$ cat config.mk
export PLATFORM = ihp-sg13g2
export DESIGN_NAME = aer_event_buffer
export DESIGN_NICKNAME = d
export VERILOG_FILES = /design/src/rtl/aer_pkg.sv /design/src/rtl/aer_sync.sv /design/src/rtl/aer_event_buffer.sv
export SDC_FILE = /design/constraint.sdc
export NUM_CORES = 1
export LEC_CHECK = 0
export BUFFER_PORTS_ARGS = -buffer_cell sg13g2_buf_2
export CAP_MARGIN = 20
export CELL_PAD_IN_SITES_DETAIL_PLACEMENT = 0
export CELL_PAD_IN_SITES_GLOBAL_PLACEMENT = 1
export CORE_AREA = 18 18 216 219
export CTS_CLUSTER_SIZE = 4
export DETAILED_ROUTE_END_ITERATION = 8
export DIE_AREA = 0 0 234 237
export PLACE_DENSITY = 0.67
export SLEW_MARGIN = 20
export SYNTH_ARGS = -nofsm -noshare
export SYNTH_HDL_FRONTEND = slang
export SYNTH_HIERARCHICAL = 1
export SYNTH_SLANG_ARGS = --single-unit
$ cat constraint.sdc
create_clock -name clk -period 1.3 [get_ports clk]
set_clock_uncertainty 0.1 [all_clocks]
set_input_delay 0.26 -clock clk [delete_from_list [all_inputs] [get_ports clk]]
set_output_delay 0.26 -clock clk [all_outputs]
set_load 0.02 [all_outputs]
$ cat src/rtl/aer_pkg.sv
`default_nettype none
// ---------------------------------------------------------------------------
// aer_pkg : state encodings and sizing helpers for the AER event buffer
// Rev 1.0
// ---------------------------------------------------------------------------
package aer_pkg;

  typedef enum logic [0:0] {
    IN_IDLE = 1'b0,
    IN_ACK  = 1'b1
  } in_state_t;

  typedef enum logic [1:0] {
    OUT_IDLE  = 2'd0,
    OUT_SETUP = 2'd1,
    OUT_REQ   = 2'd2,
    OUT_REL   = 2'd3
  } out_state_t;

  // Sizes for the default 16-entry configuration; ptr_width() resizes per instance.
  localparam int DEPTH_DEFAULT = 16;
  localparam int PTR_W = $clog2(DEPTH_DEFAULT);
  localparam int CNT_W = PTR_W + 1;

  function automatic int ptr_width(input int depth);
    return $clog2(depth);
  endfunction

endpackage
`default_nettype wire

$ cat src/rtl/aer_sync.sv
`default_nettype none
// ---------------------------------------------------------------------------
// aer_sync : multi-flop synchroniser for one asynchronous handshake line
// Rev 1.0
// ---------------------------------------------------------------------------
module aer_sync #(
  parameter int STAGES = 2
) (
  input  logic clk,
  input  logic rst,
  input  logic d,
  output logic q
);

  logic [STAGES-1:0] sr;

  always_ff @(posedge clk) begin
    if (rst) sr <= '0;
    else     sr <= {sr[STAGES-2:0], d};
  end

  assign q = sr[STAGES-1];

endmodule
`default_nettype wire

$ cat src/rtl/aer_event_buffer.sv
`default_nettype none
// ---------------------------------------------------------------------------
// aer_event_buffer : 4-phase AER in -> FIFO -> 4-phase AER out with min gap
// Rev 1.0
// ---------------------------------------------------------------------------
module aer_event_buffer
  import aer_pkg::*;
#(
  parameter int ADDR_W      = 8,
  parameter int DEPTH       = 16,
  parameter int SYNC_STAGES = 2,
  parameter int GAP_CYCLES  = 0
) (
  input  logic                     clk,
  input  logic                     rst,
  input  logic                     req_in,
  input  logic [ADDR_W-1:0]        addr_in,
  output logic                     ack_in,
  output logic                     req_out,
  output logic [ADDR_W-1:0]        addr_out,
  input  logic                     ack_out,
  output logic [$clog2(DEPTH):0]   fifo_count,
  output logic                     fifo_full,
  output logic                     fifo_empty
);

  localparam int PW       = ptr_width(DEPTH);
  localparam int CW       = PW + 1;
  localparam int PTR_BITS = PW + 1;
  localparam int GW       = (GAP_CYCLES > 0) ? $clog2(GAP_CYCLES + 1) : 1;

  logic              req_s, ack_s;
  in_state_t         in_state, in_next;
  out_state_t        out_state, out_next;
  logic [ADDR_W-1:0] mem [DEPTH];
  logic [PW:0]       wr_ptr, rd_ptr;
  logic [GW-1:0]     gap_cnt;
  logic              wr_en, pop, load_addr, load_gap;
  logic              ack_in_next, req_out_next;

  aer_sync #(.STAGES(SYNC_STAGES)) u_req_sync (.clk(clk), .rst(rst), .d(req_in),  .q(req_s));
  aer_sync #(.STAGES(SYNC_STAGES)) u_ack_sync (.clk(clk), .rst(rst), .d(ack_out), .q(ack_s));

  assign fifo_full  = (fifo_count == CW'(DEPTH));
  assign fifo_empty = (fifo_count == '0);

  // Input side: a full FIFO simply withholds ack_in, so the sender stalls.
  always_comb begin
    in_next     = in_state;
    wr_en       = 1'b0;
    ack_in_next = ack_in;
    case (in_state)
      IN_IDLE: if (req_s && !fifo_full) begin
        wr_en       = 1'b1;
        ack_in_next = 1'b1;
        in_next     = IN_ACK;
      end
      IN_ACK: if (!req_s) begin
        ack_in_next = 1'b0;
        in_next     = IN_IDLE;
      end
      default: in_next = IN_IDLE;
    endcase
  end

  always_comb begin
    out_next     = out_state;
    pop          = 1'b0;
    load_addr    = 1'b0;
    load_gap     = 1'b0;
    req_out_next = req_out;
    case (out_state)
      OUT_IDLE: if (!fifo_empty && gap_cnt == '0) begin
        load_addr = 1'b1;
        out_next  = OUT_SETUP;
      end
      OUT_SETUP: begin
        req_out_next = 1'b1;
        out_next     = OUT_REQ;
      end
      OUT_REQ: if (ack_s) begin
        pop          = 1'b1;
        req_out_next = 1'b0;
        out_next     = OUT_REL;
      end
      OUT_REL: if (!ack_s) begin
        load_gap = 1'b1;
        out_next = OUT_IDLE;
      end
      default: out_next = OUT_IDLE;
    endcase
  end

  always_ff @(posedge clk) begin
    if (rst) begin
      in_state   <= IN_IDLE;
      out_state  <= OUT_IDLE;
      ack_in     <= 1'b0;
      req_out    <= 1'b0;
      addr_out   <= '0;
      wr_ptr     <= '0;
      rd_ptr     <= '0;
      fifo_count <= '0;
      gap_cnt    <= '0;
    end else begin
      in_state  <= in_next;
      out_state <= out_next;
      ack_in    <= ack_in_next;
      req_out   <= req_out_next;
      if (load_addr) addr_out <= mem[rd_ptr[PW-1:0]];
      if (wr_en)     wr_ptr   <= wr_ptr + PTR_BITS'(1);
      if (pop)       rd_ptr   <= rd_ptr + PTR_BITS'(1);
      case ({wr_en, pop})
        2'b10:   fifo_count <= fifo_count + CW'(1);
        2'b01:   fifo_count <= fifo_count - CW'(1);
        default: fifo_count <= fifo_count;
      endcase
      if (load_gap)             gap_cnt <= GW'(GAP_CYCLES);
      else if (gap_cnt != '0)   gap_cnt <= gap_cnt - GW'(1);
    end
  end

  always_ff @(posedge clk) begin
    if (wr_en) mem[wr_ptr[PW-1:0]] <= addr_in;
  end

endmodule
`default_nettype wire

==> summary.md, run 1 <==
| Metric | Value |
|---|---|
| Syn Inst Count | `586` |
| GRT Util Overall | `5.97%` |
| Max-fanout violation count | `1` |
| Largest net degree at the start of global routing | `17` |
| Setup WS pre-CTS | `-0.129 ns` |
| CTS Buf Count | `49` |
| Achievable frequency | `684 MHz` |
| Worst min path class | `in2reg` |
| Antenna violations before repair | `0` |
| Fin. Hold Viols | `0` |
| Setup Crit Path Kind | `reg2out` |
| Synth warn | `5` |
| Post-route cell area | `0.0175 mm^2` |
| Fin crit share | `112%` |
| PnR worst setup slack | `-0.161 ns` |
| Die ar. | `0.0555 mm^2` |
| Non-filler instance count after layout | `865` |
| Initial Util | `34.9%` |
| Maximum clock path buffer count | `3` |
| CTS clk-pin slew, worst paths | `0.03 ns` |
| RePlAce Congestion | `0.446` |
| Slew HR | `88.8%` |
| Top post-synthesis cells by area | `dfrbpq_1 (57%), mux2_1 (17%), mux4_1 (4.8%)` |
| First-pass GRT wire length | `37800 um` |
| Peak fanout along the critical path | `3` |
| Layout area overhead | `28.6%` |
| Grt total ovfl | `0` |
| Hold Slack | `0.0173 ns` |
| Vias per cell | `5.56` |
| RSZ-0062 raised after global routing | `true` |
| Filler instances | `2235` |
| DP HPWL | `17700 um` |
| Total Power | `12.9 mW` |
| Via count | `4812` |
| Fin crit period | `1.46 ns` |
| Post-route DRC | `0` |
| Leak | `1470 nW` |
| Die height | `237 um` |
| Core area | `0.0389 mm^2` |
| Synth area leader | `dfrbpq_1` |
| Tap cells | `0` |
| Nets | `877` |
| Register area share after synthesis | `57.4%` |
| Req. time, crit path | `0.94 ns` |
| Boundary Pins | `29` |
| Power per cell area | `741 mW/mm^2` |
| Synthesized area per cell | `23.2 um^2` |
| Maxcap violations | `0` |
| TritonCTS clock tree | `built` |
| DR pass1 iterations | `4` |
| Setup TNS | `-5.05 ns` |
| Number of synthesized register bits | `159` |
| Vias in the first global route | `5393` |
| Worst path arrival time | `1.10 ns` |
| Worst-skew pair later-pin latency | `0.37 ns` |
| Drt wl/cell | `28.2 um` |
| Post-Place Cell Area | `0.0154 mm^2` |
| CTS Root Cell | `buf_8` |
| Row count | `52` |
| Inst Count DP | `792` |
| Total routed wirelength | `24400 um` |
| Worst vdd ir | `9580 uV` |
| Num Clock Sinks | `159` |
| Share of layout cells above drive strength 1 | `19.4%` |
| Layout Utilization | `44.9%` |
| Failing checks | `max-fanout violations, negative setup slack` |
| Crit. End Element | `output port` |
| Final ANT Viol Nets | `0` |
| Antenna diode instance count | `0` |
| Yosys top cell area share | `57.4%` |
| H-tree levels | `5` |
| Mapped Area | `0.0136 mm^2` |
| Die width | `234 um` |
| Iteration-0 DRC Markers | `187` |
| Final setup vio count | `85` |
| Pins Over Slew Limit | `0` |
| Unique masters post-synth | `36` |
| Worst slew pin tran | `0.280 ns` |
| Status | `finished, violations left` |
| I/O Buffers | `28` |
| Crit path launch type | `register` |
-- critical path, cell delays in order (launching register included) --
cell and delay, ns:
dfrbpq_2 0.18, or4_1 0.22, or2_2 0.16, buf_8 0.09, inv_8 0.03, buf_16 0.06
-- report_power, final --
group,switching [mW],internal [mW],total (mW)
logic,0.275,0.333,0.608
registers,0.112,6.90,7.01
clock network,1.66,3.66,5.32
total,2.04,10.9,12.9
-- cell families after synthesis --
kind of cell    share of synthesized area [%]
compound gates                           4.18
mux                                      24.2
simple gates                             8.05
other cells                             0.214
buf+inv                                  4.68
xor+xnor                                 1.28
flops                                    57.4
-- Yosys cell counts (all sizes together) --
library cell    n
a21oi          22
tiehi           3
nor2b          14
nor3            8
inv            10
nor4            2
dfrbpq        159
buf            59
nand4           7
and3            3
mux4           17
tielo           1
or2             3
and2            5
a221oi          2
or4             1
mux2          144
a22oi          17
nand3           4
nand2b         18
o21ai          17
xnor2           6
xor2            6
nor2           28
nand3b          4
nand2          26
-- what timing repair did --
action	in CTS	in global routing
endpoints found under the hold margin	6	0
hold buffers	5	0
gates cloned	0	0
pin swaps	11	15
setup buffers	10	7
endpoints found under the setup margin	35	144
gates resized for setup	10	23
-- flip-flops by register name, indices dropped and copies added, names as in the netlist --
name and count:
mem 128, in_state 1, req_out 1, out_state 2, u_req_sync/sr 2, addr_out 8
rd_ptr 4, ack_in 1, wr_ptr 4, fifo_count 5, u_ack_sync/sr 2, gap_cnt 1
-- final cells by class --
class,instances,area (um^2),area share (%)
flip-flops and latches,159,7800,44.7
clock inverters,1,5.44,0.0312
inverters,10,68.9,0.395
repair buffers,131,1730,9.91
clock buffers,50,1510,8.66
tie cells,160,1160,6.65
multi-input cells,354,5180,29.7
-- cell usage in the layout (no fill, tap or decap), types with 2 or more instances in the layout --
| cell | Yosys | layout |
|---|---|---|
| a21oi_1 | 22 | 21 |
| a221oi_1 | 2 | 2 |
| a22oi_1 | 17 | 17 |
| and2_1 | 5 | 5 |
| and3_1 | 3 | 2 |
| buf_1 | 36 | 50 |
| buf_16 | 0 | 20 |
| buf_2 | 13 | 39 |
| buf_4 | 4 | 5 |
| buf_8 | 6 | 62 |
| dfrbpq_1 | 159 | 155 |
| dfrbpq_2 | 0 | 4 |
| dlygate4sd3_1 | 0 | 5 |
| inv_1 | 9 | 9 |
| mux2_1 | 128 | 128 |
| mux2_2 | 16 | 16 |
| mux4_1 | 17 | 17 |
| nand2_1 | 26 | 18 |
| nand2_2 | 0 | 8 |
| nand2b_1 | 18 | 18 |
| nand3_1 | 4 | 4 |
| nand3b_1 | 4 | 4 |
| nand4_1 | 7 | 7 |
| nor2_1 | 27 | 24 |
| nor2_2 | 1 | 4 |
| nor2b_1 | 13 | 13 |
| nor3_1 | 7 | 5 |
| nor3_2 | 1 | 3 |
| o21ai_1 | 17 | 17 |
| or2_1 | 2 | 2 |
| tiehi | 3 | 159 |
| xnor2_1 | 6 | 6 |
| xor2_1 | 6 | 6 |
-- final timing paths --
path                      endpoint              from  slack (ns)  cells after the start
setup / recovery         fifo_full     fifo_count[1]       -0.16                      5
hold / removal          mem[13][4]        addr_in[4]        0.02                      2
setup reg to reg         mem[0][1]     fifo_count[1]       -0.12                     10
hold reg to reg   u_ack_sync/sr[1]  u_ack_sync/sr[0]        0.16                      1
-- layer usage --
layer	share of wire (%)	vias up	wire length, um	global-route usage (%)
Metal1	-	2597	-	-
Metal3	44	22	10600	9.51
Metal5	0	-	0	0
Metal4	0.26	0	63	0
Metal2	56	2193	13700	15.0
Note: power is estimated with default switching activity, not from simulation.
==> inputs of run 2 (changes only) <==
PLACE_DENSITY = 0.65   (was 0.67)
clock period = 1.4 ns   (was 1.3 ns; I/O delays follow)
==> run 2 against run 1 <==
The flow still finishes with violations (max-fanout violations, negative setup slack). Global-route usage is 0.075 points lower. Cell area is 0.80% lower. Critical path depth is 1 lower. Combinational power is 3% lower. Clock-buffer cell count stayed put. Critical endpoint unchanged. Largest power group unchanged.
==> summary.md, run 2 (synthesis results as in run 1) <==
| Metric | Value |
|---|---|
| Setup Crit Path Kind | `reg2out` |
| CTS Root Cell | `buf_8` |
| Post-Place Cell Area | `0.0154 mm^2` |
| R2R Setup Slk | `-0.03 ns` |
| Final setup vio count | `34` |
| DR pass1 iterations | `4` |
| Maximum clock path buffer count | `3` |
| Die height | `237 um` |
| R2R Path End | `mem[9][7]` |
| Post-route DRC | `0` |
| Nets | `873` |
| Iteration-0 DRC Markers | `159` |
| Worst path arrival time | `1.08 ns` |
| Die ar. | `0.0555 mm^2` |
| Via count | `4733` |
| Die width | `234 um` |
| Antenna diode instance count | `0` |
| Boundary Pins | `29` |
| Worst path cell trace | `or4_1, or2_2, inv_4, buf_8` |
| Drt wl/cell | `27.8 um` |
| Num Clock Sinks | `159` |
| CTS clk-pin slew, worst paths | `0.03 ns` |
| Fin. Hold Viols | `0` |
| Final ANT Viol Nets | `0` |
| Grt total ovfl | `0` |
| Slowest CP cell | `or4_1` |
| Most common cell after layout, fill and taps aside | `tiehi` |
| Failing checks | `max-fanout violations, negative setup slack` |
| Achievable frequency | `683 MHz` |
| Max-fanout violation count | `1` |
| Vias in the first global route | `5206` |
| Maxcap violations | `0` |
| Vias per cell | `5.50` |
| Tap cells | `0` |
| RSZ-0062 raised after global routing | `true` |
| Most frequent cells in the layout | `tiehi (159), dfrbpq_1 (158), mux2_1 (128)` |
| Power per cell area | `693 mW/mm^2` |
| Antenna violations before repair | `0` |
| Req. time, crit path | `1.02 ns` |
| DP HPWL | `17100 um` |
| RePlAce Congestion | `0.449` |
| Layout area overhead | `27.5%` |
| First-pass GRT wire length | `36700 um` |
| Max reg flops | `128` |
| Total Power | `12.0 mW` |
| PnR worst setup slack | `-0.0631 ns` |
| Share of layout cells above drive strength 1 | `18.8%` |
| Crit. End Element | `output port` |
| Origin of the critical flop-to-flop path | `fifo_count[1]` |
| Pins Over Slew Limit | `0` |
| Worst slew pin tran | `0.296 ns` |
| CTS Buf Count | `49` |
| Leak | `1470 nW` |
| Worst vdd ir | `9630 uV` |
| Layout Utilization | `44.5%` |
| Largest net degree at the start of global routing | `17` |
| Post-route cell area | `0.0173 mm^2` |
| I/O Buffers | `28` |
| Crit path to | `fifo_full` |
| Initial Util | `34.9%` |
| Peak fanout along the critical path | `3` |
| Row count | `52` |
| Fin crit period | `1.46 ns` |
| R2R cell count | `8` |
| Worst-skew pair later-pin latency | `0.37 ns` |
| H-tree levels | `5` |
| Max incr delay on CP | `0.26 ns` |
| Total routed wirelength | `24000 um` |
| Core area | `0.0389 mm^2` |
| Slew HR | `88.2%` |
| Crit path launch type | `register` |
| GRT Util Overall | `5.90%` |
| Worst setup path startpoint | `fifo_count[1]` |
| Hold Slack | `0.0272 ns` |
| Status | `finished, violations left` |
| Fin crit share | `105%` |
| TritonCTS clock tree | `built` |
| Worst min path class | `in2reg` |
## run 2: worst min-delay path by stage
| stage | to | depth (start not counted) | startpoint |
|---|---|---|---|
| after global placement | u_ack_sync/sr[1] | 1 | u_ack_sync/sr[0] |
| final | mem[0][4] | 2 | addr_in[4] |
| after CTS | mem[5][3] | 2 | addr_in[3] |
| after global routing | mem[0][4] | 2 | addr_in[4] |
| after detailed placement | u_req_sync/sr[1] | 1 | u_req_sync/sr[0] |
| after floorplan | u_ack_sync/sr[1] | 1 | u_ack_sync/sr[0] |
## run 2: per-stage QoR
stage / TNS (ns) / std cells / worst slack, ns
finish: -0.979 / 861 / -0.0631
global route: -5.66 / 861 / -0.138
CTS: -0.113 / 849 / -0.0645
detailed placement: -0.0750 / 789 / -0.0303
global placement: 0 / 789 / 0.0474
floorplan: -0.0365 / 742 / -0.00228
## run 2: what timing repair did
action | in CTS | in global routing
hold buffers | 5 | 1
setup buffers | 4 | 12
pin swaps | 5 | 14
hold endpoints to repair | 5 | 1
gates resized for setup | 6 | 25
setup endpoints to repair | 9 | 136
## run 2: area by class of cell
| cell class | instances | area, um^2 |
|---|---|---|
| inverter | 10 | 59.9 |
| clock inverter | 1 | 5.44 |
| timing repair buffer | 127 | 1600 |
| sequential | 159 | 7790 |
| fill | 2241 | 21600 |
| clock buffer | 50 | 1510 |
| tie | 160 | 1160 |
| multi-input combinational | 354 | 5180 |
## run 2: layer usage
layer   wire, um  track usage [%]  vias up
Metal2     12700             14.3     2115
Metal3     10900             9.78       33
Metal4       360                0        0
Metal5         0                0        -
Metal1         -                -     2585
## run 2: report_power, final
part           total (mW)  switching, mW  internal [mW]
Clock                4.90           1.50           3.39
Combinational       0.589          0.255          0.333
Sequential           6.51         0.0997           6.41
Total                12.0           1.86           10.1
## run 2: worst max-delay path: cells and delay by family, from the launching register on
kind          cells  cell delay, ns
buf+inv           2            0.11
flops             1            0.18
simple gates      2            0.43
